[config.mk]
export PLATFORM = asap7
export DESIGN_NAME = spi_flash_reader
export DESIGN_NICKNAME = d
export VERILOG_FILES = /design/src/rtl/spi_flash_reader.sv
export SDC_FILE = /design/constraint.sdc
export NUM_CORES = 1
export LEC_CHECK = 0
export ABC_AREA = 1
export BUFFER_PORTS_ARGS = -buffer_cell BUFx4_ASAP7_75t_R
export CORE_UTILIZATION = 45
export CORNER = BC
export CTS_CLUSTER_SIZE = 16
export DETAILED_ROUTE_END_ITERATION = 10
export GPL_ROUTABILITY_DRIVEN = 1
export PLACE_DENSITY = 0.7
export REMOVE_ABC_BUFFERS = 1
export SYNTH_ARGS = -nofsm -noshare
export SYNTH_HDL_FRONTEND = slang
export SYNTH_SLANG_ARGS = --single-unit
[constraint.sdc]
# times in ps, capacitances in fF
create_clock -name clk -period 205 [get_ports clk]
set_input_delay 0 -clock clk [delete_from_list [all_inputs] [get_ports clk]]
set_output_delay 0 -clock clk [all_outputs]
set_load 2 [all_outputs]
[src/rtl/spi_flash_reader.sv]
// SPI mode-0 READ (0x03) engine answering the core's spi_enable/spi_ack fetch handshake.
// Fetches four bytes starting at FLASH_BASE + addr and returns them as one little-endian word.
module spi_flash_reader #(
    parameter int unsigned CLK_DIV    = 2,
    parameter int unsigned ADDR_W     = 22,
    parameter logic [23:0] FLASH_BASE = 24'h100000
) (
    input  logic              clk,
    input  logic              reset,
    input  logic              spi_enable,
    input  logic [ADDR_W-1:0] addr,
    output logic [31:0]       spi_data,
    output logic              spi_ack,
    output logic              spi_sclk,
    output logic              spi_cs_n,
    output logic              spi_mosi,
    input  logic              spi_miso
);

    typedef enum logic [2:0] {
        IDLE,
        SETUP,
        SHIFT,
        HOLD,
        ACK
    } state_t;

    localparam int unsigned PH_LAST = CLK_DIV - 1;

    state_t             state_q;
    logic [31:0]        tx_q;
    logic [31:0]        rx_q;
    logic [31:0]        data_q;
    logic [6:0]         bit_q;
    logic [CLK_DIV-1:0] phase_q;
    logic               ack_q;
    logic               sclk_q;
    logic               cs_n_q;
    logic               mosi_q;

    logic [23:0]        faddr_d;
    logic [31:0]        tx_d;
    logic               phase_end;

    assign faddr_d   = FLASH_BASE + 24'(addr);
    assign tx_d      = {8'h03, faddr_d};
    assign phase_end = (32'(phase_q) == PH_LAST);

    always_ff @(posedge clk) begin
        if (!reset) begin
            state_q <= IDLE;
            tx_q    <= '0;
            rx_q    <= '0;
            data_q  <= '0;
            bit_q   <= '0;
            phase_q <= '0;
            ack_q   <= 1'b0;
            sclk_q  <= 1'b0;
            cs_n_q  <= 1'b1;
            mosi_q  <= 1'b0;
        end else begin
            case (state_q)
                IDLE: begin
                    if (spi_enable) begin
                        tx_q    <= tx_d;
                        cs_n_q  <= 1'b0;
                        sclk_q  <= 1'b0;
                        mosi_q  <= tx_d[31];
                        state_q <= SETUP;
                    end
                end
                SETUP: begin
                    phase_q <= '0;
                    bit_q   <= '0;
                    state_q <= SHIFT;
                end
                SHIFT: begin
                    if (!phase_end) begin
                        phase_q <= phase_q + CLK_DIV'(1);
                    end else begin
                        phase_q <= '0;
                        if (!sclk_q) begin
                            sclk_q <= 1'b1;
                            // bits 32..63 carry the read data
                            if (bit_q[5]) begin
                                rx_q <= {rx_q[30:0], spi_miso};
                            end
                        end else begin
                            sclk_q <= 1'b0;
                            if (bit_q == 7'd63) begin
                                cs_n_q  <= 1'b1;
                                mosi_q  <= 1'b0;
                                state_q <= HOLD;
                            end else begin
                                // tx drains to zero after 32 shifts, so MOSI idles low during data
                                bit_q  <= bit_q + 7'd1;
                                tx_q   <= {tx_q[30:0], 1'b0};
                                mosi_q <= tx_q[30];
                            end
                        end
                    end
                end
                HOLD: begin
                    data_q  <= {rx_q[7:0], rx_q[15:8], rx_q[23:16], rx_q[31:24]};
                    ack_q   <= 1'b1;
                    state_q <= ACK;
                end
                ACK: begin
                    if (!spi_enable) begin
                        ack_q   <= 1'b0;
                        state_q <= IDLE;
                    end
                end
                default: begin
                    state_q <= IDLE;
                end
            endcase
        end
    end

    assign spi_data = data_q;
    assign spi_ack  = ack_q;
    assign spi_sclk = sclk_q;
    assign spi_cs_n = cs_n_q;
    assign spi_mosi = mosi_q;

endmodule

# Yosys cells after proc, flatten, opt, wreduce, memory -nomap -nowiden

Index checks and enable logic that the tools add are counted.

RAM bits: 0
Register bits after elaboration: 111
Word-level logic and storage cells: 69
Output and inout bits: 36
Memories: 0
Latch bits: 0
Bits in read-only memories: 0

Reductions and logical operators: 12
Shifts and indexed selects: 0
Muxes and demuxes: 31
Div/mod/pow operators: 0
Bitwise logic cells: 1
$mul: 0
Equal/unequal tests: 12
Magnitude comparators: 0
Add/sub/neg operators: 3

Operators with widths:

| operator                                       | number |
|---|---|
| two-way mux 31 bit                             | 4 |
| one-hot mux 31 bit (2 select lines)            | 1 |
| adder 21 x 22 -> 23 bit (first input constant) | 1 |
| two-way mux 7 bit                              | 3 |
| two-way mux 3 bit                              | 5 |
| one-hot mux 3 bit (5 select lines)             | 1 |
| AND reduction 5 bit                            | 3 |
| one-hot mux 7 bit (2 select lines)             | 1 |
| != test 2 bit (second input constant)          | 6 |
| AND reduction 4 bit                            | 3 |
| two-way mux 1 bit                              | 10 |
| one-hot mux 1 bit (2 select lines)             | 4 |
| adder 7 x 1 -> 7 bit (second input constant)   | 1 |
| == test 7 x 6 -> 1 bit (second input constant) | 1 |
| == test 3 x 2 -> 1 bit (second input constant) | 2 |
| nonzero test 2 bit                             | 3 |
| one-hot mux 2 bit (2 select lines)             | 1 |
| == test 3 x 1 -> 1 bit (second input constant) | 1 |
| == test 3 bit (second input constant)          | 1 |
| zero test 3 bit                                | 1 |
| AND reduction 3 bit                            | 1 |
| adder 2 x 1 -> 2 bit (second input constant)   | 1 |
| == test 2 x 1 -> 1 bit (second input constant) | 1 |
| two-way mux 2 bit                              | 1 |
| other kinds (2)                                | 2 |

# Longest topological paths before layout

Gate-level depths: netlist of run 1.

Depth after elaboration: 5
Gate-level depth with buffers: 8
Mapped depth without buffers: 7

# Least setup slack after synthesis of run 1

OpenSTA, ideal clock, no wires.

Path type: register -> register
From: register state_q[2]
To: register bit_q[0]
Setup time: 11.6 ps
Arrival: 198.7 ps
Cell stages (with the launch flop): 9
Path buffers: 2
Data required time: 193.4 ps
Setup slack: -5.3 ps
Path through: DFFHQNx1 -> NAND2x2 -> NOR2x2 -> NAND2x1 -> NOR2x1 -> BUFx3 -> BUFx3 -> OAI21x1 -> AOI21x1

Word-level cells in the longest chain between the ends: 3
Elaborated cells between the ends (all ways): 8

RTL lines:

| what                                                                        | RTL line | RTL |
|---|---|---|
| start, declared                                                             | 30       | `state_t state_q;` |
| start signal, assigned                                                      | 51       | `state_q <= IDLE;` |
| start signal, assigned                                                      | 69       | `state_q <= SETUP;` |
| start signal, assigned                                                      | 75       | `state_q <= SHIFT;` |
| == test 3 x 2 -> 1 bit / == test 3 x 1 -> 1 bit (equally long branches)     | 62       | `case (state_q)` |
| != test 2 bit (no source line) / nonzero test 2 bit (equally long branches) | n/a      |  |
| AND reduction 4 bit (no source line)                                        | n/a      |  |
| end signal, assigned                                                        | 96       | `bit_q <= bit_q + 7'd1;` |
| end, declared                                                               | 34       | `logic [6:0] bit_q;` |

Several ways; a longest one is shown, not always the timed one.
A chain may end at the register's enable or synchronous reset.

# Worst setup path in the final report of run 1

From: register state_q[0]
To: register tx_q[15]

Word-level cells in the longest chain between the ends: 3
Elaborated cells between the ends (all ways): 9

RTL lines:

| what                                                                        | RTL line | RTL |
|---|---|---|
| == test 3 x 2 -> 1 bit / zero test 3 bit (equally long branches)            | 62       |  |
| != test 2 bit (no source line) / nonzero test 2 bit (equally long branches) | n/a      |  |
| AND reduction 5 bit (no source line)                                        | n/a      |  |
| end signal, assigned                                                        | 65       | `tx_q <= tx_d;` |
| end signal, assigned                                                        | 97       | `tx_q <= {tx_q[30:0], 1'b0};` |
| end, declared                                                               | 31       | `logic [31:0] tx_q;` |

Several ways; a longest one is shown, not always the timed one.

==> impl_metrics.toml, run 1 <==
[status]
status = "finished, final reports clean"

[synth]
synth_top_area_cell = "DFFHQNx1"
synthArstFlopShare = 0
synthFlopType = "DFFHQNx1"
yosysMostFrequentCell = "INVx1"
yosys.area.top_type_share = 0.4182
syn_avg_cell_area_um2 = 0.1246
syn_inst = 621
ys_seq_area_frac = 0.4182
syn_area_um2 = 77.41
ys_types = 20
synth-seq-cells = 111
ys.warnings.count = 1
ys_top_cells_by_area = "DFFHQNx1, AOI21x1, NAND2x1, OAI21x1, INVx1"
synth_common_cells = "INVx1, DFFHQNx1, NAND2x1"

[global_route]
first_global_vias = 5169
grt_pass1_wl_mm = 2.192
grt_overflow_total = 0
grt.total_usage = 0.07097
grt_max_degree = 40

[worst_setup_path]
worstPathArrival_ps = 251
end_kind = "flip-flop"
cp.buffers_inverters = 1
cp_cell_sequence = "NAND2x2 > NOR2x2 > NAND2x1 > NOR2x1 > BUFx6f > OAI21x1 > AOI21x1"
r2r_start = "state_q[0]"
crit_path_start = "state_q[0]"
cp_max_fo = 31
crit_family = "simple AND/OR/NAND/NOR gates"
start_kind = "flip-flop"
path_class = "reg2reg"
max_stage_delay_ps = 53
cp.required_ps = 253
crit_slowest_cell = "DFFHQNx2"

[timing]
max_freq_mhz = 4906
fin_setup_tns_ps = 0
tightest_slew_ps = 103.2
grt_setup_unrepaired = "false"
fin_crit_sh = 0.9943
slew_headroom = 0.6774
setup-violations-final = 0
skew_ps = 3.906
hold_viol = 0
fin_crit_ps = 203.8
layout_setup_ws_ps = 1.168
slew_viol_final = 0

[drt]
drt_iter0_markers = 100
wl_m4_um = 78
drc = 0
routedWlPerCell_um = 1.516
m2_length_um = 518
post_drt_via_cell_ratio = 6.231
ant_nets = 0
drt_wl_total_mm = 1.254
vias = 5153
first_pass_iters = 3
wl_m3_um = 622

[placement]
place.gp.congestion = 0.5358
place_inst = 762
portBuffers = 61
preCtsSetupSlack_ps = 6.585
hpwl_um = 862.8

[floorplan]
core_um2 = 169.4
num_rows = 48
die_h_um = 15.12
start_util = 0.4570
die_x_um = 15.12
ios = 62
die_area_um2 = 228.5

[layout]
stdcell_count = 827
finalCoreUtilization = 0.5449
num_antenna_cells = 0
layout.nets = 752
drive_above_1_share = 0.3160
area_delta_synth_final_pct = 19.23

[cts]
clk_path_buf_depth = 2
cts-buffers-inserted = 9
insertion_delay_ps = 51
cts_tree = "built"
clkSinkCount = 111
cts_setup_buffers = 0
clkTransAtPathRegs_ps = 24
htreeDepth = 3
ctsRootBufferMaster = "BUFx4"

[pwr]
p_leak_nw = 59.27
power.density_mw_per_mm2 = 21440
max-vdd-ir-drop_uv = 6810

[min_path]
min_from = "reset"
hold_path_class = "in2reg"

[run]
max_cap_violations = 0
worst reg2reg max path: cells and delay by family, from the launching register on:
| family | cells | stage delay (ps) |
|---|---|---|
| AO/OA/AOI/OAI | 2 | 48 |
| AND/OR/NAND/NOR | 4 | 68 |
| flip-flops | 1 | 53 |
| buffers and inverters | 1 | 31 |
cell usage in the layout (no fill, tap or decap), types with 3 or more instances in the layout:
cell	synthesis	final
BUFx3	8	15
AND3x1	4	4
AO21x1	6	6
OA211x2	34	34
INVx1	118	117
OAI21x1	63	63
NOR2x1	15	15
NAND2x1	104	104
OA21x2	32	32
BUFx2	31	50
AND2x2	6	6
BUFx6f	0	7
NAND2x2	3	3
BUFx24	0	3
AOI21x1	78	78
DFFHQNx1	111	110
BUFx4	0	70
stage by stage:
step | hold slack [ps] | power, mW | cell area (µm²)
4_1_cts | 0.09175 | 1.989 | 92.25
6_report | 0.1901 | 1.979 | 92.29
3_3_place_gp | 22.60 | 1.357 | 85.92
3_5_place_dp | 22.70 | 1.361 | 85.92
2_1_floorplan | -5.414 | 1.278 | 74.45
5_1_grt | 0.4149 | 2.033 | 92.29
where the power goes:
group	internal (mW)	switching, mW
sequential	0.885	0.0311
clock	0.348	0.284
combinational	0.173	0.259
total	1.41	0.574
layout make-up:
| class | instances | area, µm² |
|---|---|---|
| Clock buffer | 14 | 2.537 |
| Inverter | 118 | 5.176 |
| Tap cell | 96 | 2.799 |
| Fill cell | 848 | 77.07 |
| Sequential cell | 111 | 32.38 |
| Clock inverter | 2 | 0.2187 |
| Multi-Input combinational cell | 353 | 36.93 |
| Timing Repair Buffer | 133 | 12.25 |
metal layers:
metal / GRT usage / up-vias / share of wire
M1: - / 2176 / -
M2: 0.1560 / 2744 / 0.41
M3: 0.1455 / 184 / 0.50
M4: 0.02200 / 45 / 0.062
M5: 0.02092 / 4 / 0.027
M6: 0 / 0 / 0
M7: 0 / - / 0
registers in the layout (all words and copies together) (netlist names), 2 cells and up:
name	flops
spi_data	32
rx_q	32
phase_q	2
bit_q	7
tx_q	31
state_q	3
cell families after synthesis:
kind of cell / share of synthesized area
compound gates: 0.3127
buf+inv: 0.1049
xor+xnor: 0.002072
simple gates: 0.1622
flops: 0.4182
path summary, 6_finish.rpt:
check                           endpoint  cells past startpoint  slack, ps
worst max-delay path            tx_q[15]                      7          1
worst min-delay path            spi_cs_n                      4        0.2
worst max register to register  tx_q[15]                      7          1
worst min register to register  bit_q[5]                      1         44
what timing repair did:
action                                 4_1_cts  5_1_grt
setup endpoints to repair                    0       15
endpoints found under the hold margin       30        0
gates resized for setup                      0        2
hold buffers                                49        0
Note: power is estimated with default switching activity, not from simulation.
==> run 2, diff against run 1 <==
PLACE_DENSITY = 0.67   (was 0.7)
clock period = 240 ps   (was 205 ps; I/O delays follow)
==> run 2 against run 1 <==
Wire length decreased by 1.2%. Power fell by 20%. Hold slack improved by 2.5 ps. Worst setup slack better by 19 ps. Global-route usage hardly changed. Clock power decreased by 30%. Non-clock buffer count fell by 1. Flip-flop and latch count unchanged. Critical path depth did not move. Final area shrank 0.16%. Combinational power decreased by 16%. Maximum frequency down 7.1%. Largest power group unchanged.
==> impl_metrics.toml, run 2 (same netlist as run 1, synthesis figures left out) <==
[layout]
area_delta_synth_final_pct = 19.04
layout_commonest_cell = "INVx1"
layout.nets = 751
layout_common_cells = "INVx1, DFFHQNx1, NAND2x1"
num_antenna_cells = 0
stdcell_area_um2 = 92.15
num-fill-cells = 866
drive_above_1_share = 0.3137

[floorplan]
num_rows = 48
ios = 62
die_x_um = 15.12
die_h_um = 15.12
start_util = 0.4570
die_area_um2 = 228.5
core_um2 = 169.4

[global_route]
first_global_vias = 5013
grt_overflow_total = 0
grt_max_degree = 45
grt.total_usage = 0.07055
grt_pass1_wl_mm = 2.157

[drt]
drc = 0
first_pass_iters = 3
routedWlPerCell_um = 1.500
ant_nets = 0
drt_iter0_markers = 126
drt_wl_total_mm = 1.239
post_drt_via_cell_ratio = 6.098
vias = 5037

[timing]
fin_crit_sh = 0.9140
max_freq_mhz = 4559
hold_viol = 0
slew_viol_final = 0
layout_setup_ws_ps = 20.65
fin_setup_tns_ps = 0
hold_slack_ps = 2.701
skew_ps = 4.410
grt_setup_unrepaired = "false"
tightest_slew_ps = 84.45
setup-violations-final = 0
slew_headroom = 0.7361
fin_crit_ps = 219.4

[cts]
cts-buffers-inserted = 9
cts_setup_buffers = 0
insertion_delay_ps = 52
clkTransAtPathRegs_ps = 24
clkSinkCount = 111
cts_resized = 0
ctsRootBufferMaster = "BUFx4"
htreeDepth = 3
clk_path_buf_depth = 2
cts_tree = "built"
hold_buffers = 53

[worst_setup_path]
cp_max_fo = 13
r2r_start = "state_q[0]"
path_common_cell = "NAND2x2"
path_class = "reg2reg"
worstPathArrival_ps = 264
crit_family = "simple AND/OR/NAND/NOR gates"
cp_cell_sequence = "NAND2x2 > NOR2x2 > AND2x2 > NAND2x2 > BUFx3 > OA21x2 > BUFx2"
end_kind = "flip-flop"
path_depth = 7
crit_slowest_cell = "DFFHQNx1"
rr_worst_depth = 7
rrSetupSlack_ps = 21
start_kind = "flip-flop"
cp.buffers_inverters = 2
max_stage_delay_ps = 53
reg2reg_to = "rx_q[0]"
crit_end = "rx_q[0]"
crit_path_start = "state_q[0]"
cp.required_ps = 284

[pwr]
power_mw = 1.590
max-vdd-ir-drop_uv = 5789
p_leak_nw = 58.39
power.density_mw_per_mm2 = 17260

[placement]
hpwl_um = 834.7
portBuffers = 61
placed_area_um2 = 85.60
place.gp.congestion = 0.5335
preCtsSetupSlack_ps = 30.81

[status]
status = "finished, final reports clean"

[run]
max_cap_violations = 0

[min_path]
hold_path_class = "in2reg"
## run 2: changes by cell type in the layout (fill, tap and decap cells not counted), sizes merged
cell / delta
BUF: -3
CKINVDC: +3
INV: -1
## run 2: worst min path at each step
stage	from	endpoint	slack [ps]	cells after the start
after floorplan	reset	spi_cs_n	-5	1
after global placement	spi_miso	rx_q[0]	23	2
after detailed placement	spi_miso	rx_q[0]	23	2
after CTS	addr[20]	tx_q[20]	0.6	6
after global routing	addr[20]	tx_q[20]	0.2	6
final	addr[20]	tx_q[20]	3	6
## run 2: worst register-to-register path, delay by kind of cell, from the launching register on
kind,cells,stage delay [ps]
and+or+nand+nor,4,96
DFF,1,53
buffers and inverters,2,44
AOI/OAI and AO/OA,1,20
## run 2: report_power, final
group / internal, mW / switching [mW] / leakage (nW)
Clock: 0.192 / 0.253 / 1.77
Sequential: 0.755 / 0.0280 / 18.2
Combinational: 0.145 / 0.217 / 38.4
Total: 1.09 / 0.498 / 58.4
## run 2: stage by stage
step | util | cells
4_1_cts | 0.5441 | 826
3_5_place_dp | 0.5054 | 757
6_report | 0.5441 | 826
2_1_floorplan | - | 582
3_3_place_gp | 0.5054 | 757
5_1_grt | 0.5441 | 826
## run 2: layout make-up
cell class                      instances  area, µm²  area share
Clock buffer                           12      1.618     0.01756
Timing Repair Buffer                  132      12.19      0.1323
Inverter                              118      5.176     0.05617
Sequential cell                       111      32.37      0.3513
Tap cell                               96      2.799     0.03038
Clock inverter                          4      1.064     0.01155
Multi-Input combinational cell        353      36.93      0.4008
## run 2: per-layer routing
metal / part of all wire / vias to the layer above / GRT usage / wire length (µm)
M6: 0 / 0 / 0 / 0
M1: - / 2174 / - / -
M7: 0 / - / 0 / 0
M4: 0.069 / 34 / 0.02911 / 85
M3: 0.48 / 153 / 0.1400 / 592
M2: 0.43 / 2676 / 0.1570 / 531
M5: 0.024 / 0 / 0.01731 / 30
==> run 3, diff against run 2 <==
CTS_BUF_LIST = BUFx8_ASAP7_75t_R   (was unset)
==> run 3 against run 2 <==
Largest power group unchanged. Global-route usage down 0.083 points. Critical endpoint unchanged. Sequential power hardly changed. Combinational power shrank 2%. Via count fell by 1.6%. Clock skew increased by 0.19 ps. Flip-flop and latch count unchanged.
==> impl_metrics.toml, run 3 (same netlist as run 1, synthesis figures left out) <==
[status]
status = "finished, final reports clean"

[drt]
ant_nets = 0
routedWlPerCell_um = 1.518
drt_iter0_markers = 117
m2_length_um = 515
wl_m4_um = 87
wl_m3_um = 585
drc = 0
first_pass_iters = 4
drt_wl_total_mm = 1.219
post_drt_via_cell_ratio = 6.172
vias = 4956

[layout]
drive_above_1_share = 0.2914
register_area_um2 = 32.37
layout.nets = 728
multi_input_area_um2 = 36.93
layout_commonest_cell = "INVx1"
num-fill-cells = 860
num_antenna_cells = 0
layout_common_cells = "INVx1, DFFHQNx1, NAND2x1"
area_delta_synth_final_pct = 17.05

[placement]
preCtsSetupSlack_ps = 30.81
place.gp.congestion = 0.5335
portBuffers = 61
hpwl_um = 834.7

[worst_setup_path]
max_stage_delay_ps = 51
cp.required_ps = 276
end_kind = "flip-flop"
cp_cell_sequence = "NAND2x2 > NOR2x2 > AND2x2 > NAND2x2 > BUFx3 > OA21x2 > BUFx2"
path_class = "reg2reg"
cp_max_fo = 13
worstPathArrival_ps = 254
start_kind = "flip-flop"
crit_slowest_cell = "DFFHQNx1"
path_common_cell = "NAND2x2"

[timing]
tightest_slew_ps = 85.47
max_freq_mhz = 4601
fin_crit_ps = 217.3
hold_viol = 0
grt_setup_unrepaired = "false"
hold_slack_ps = 2.647
layout_setup_ws_ps = 22.66
fin_setup_tns_ps = 0
slew_headroom = 0.7329
setup-violations-final = 0
skew_ps = 4.599
fin_crit_sh = 0.9056
slew_viol_final = 0

[global_route]
grt_overflow_total = 0
grt_pass1_wl_mm = 2.123
first_global_vias = 4893
grt.total_usage = 0.06972
grt_max_degree = 45

[cts]
clkTransAtPathRegs_ps = 18
insertion_delay_ps = 44
htreeDepth = 3
clkSinkCount = 111
ctsRootBufferMaster = "BUFx8"
cts_tree = "built"
cts-buffers-inserted = 9
cts_setup_buffers = 0
clk_path_buf_depth = 2

[floorplan]
num_rows = 48
die_area_um2 = 228.5
die_h_um = 15.12
core_um2 = 169.4
start_util = 0.4570
die_x_um = 15.12
ios = 62

[pwr]
switchingPower_uw = 502.6
switching_share = 0.3160
power_mw = 1.591
max-vdd-ir-drop_uv = 6764
p_seq_frac = 0.494
p_comb_frac = 0.222
p_leak_nw = 57.52
clock_power_share = 0.284
internal-power_mw = 1.088
power.density_mw_per_mm2 = 17560

[run]
max_cap_violations = 0

[min_path]
hold_path_class = "in2reg"
## run 3: changes by cell type in the layout (fill, tap and decap cells not counted)
cell,before,now
BUFx12,3,0
BUFx8,0,9
BUFx4,70,61
INVx2,1,4
BUFx2,53,30
## run 3: final timing paths
path	startpoint	endpoint	slack [ps]	depth (start not counted)
setup reg to reg	state_q[0]	rx_q[0]	23	7
hold reg to reg	bit_q[5]	bit_q[5]	44	1
setup / recovery	state_q[0]	rx_q[0]	23	7
hold / removal	addr[18]	tx_q[18]	3	6
## run 3: worst max-delay path, delay by kind of cell (launching register included)
family	cells	cell delay [ps]
AO/OA/AOI/OAI	1	20
buffers and inverters	2	43
flip-flops	1	51
AND/OR/NAND/NOR	4	94
## run 3: power by group through the flow
stage	sequential, mW	combinational, mW	clock (mW)
finish	0.786	0.353	0.451
global route	0.788	0.372	0.481
CTS	0.788	0.356	0.461
detailed placement	0.812	0.343	0
global placement	0.812	0.340	0
floorplan	0.810	0.282	0
## run 3: layer usage
layer,global-route usage,up-vias,part of all wire
M7,0,-,0
M6,0,0,0
M5,0.01785,0,0.025
M4,0.02980,35,0.071
M3,0.1374,147,0.48
M2,0.1548,2646,0.42
M1,-,2128,-
## run 3: final cells by class
cell class                      instances  area share
Multi-Input combinational cell        353      0.4076
Sequential cell                       111      0.3573
Timing Repair Buffer                  109      0.1160
Inverter                              118     0.05713
Tap cell                               96     0.03090
Clock buffer                            9     0.01738
Clock inverter                          7     0.01368
## run 3: what timing repair did
action / in CTS / in global routing
hold buffers: 30 / 0
resized for setup: 0 / 0
endpoints found under the hold margin: 29 / 0
## run 3: stage by stage
stage               instance area, µm²  cells    util
finish                           90.60    803  0.5350
global route                     90.60    803  0.5350
CTS                              90.60    803  0.5350
detailed placement               85.60    757  0.5054
global placement                 85.60    757  0.5054
floorplan                        74.45    582       -
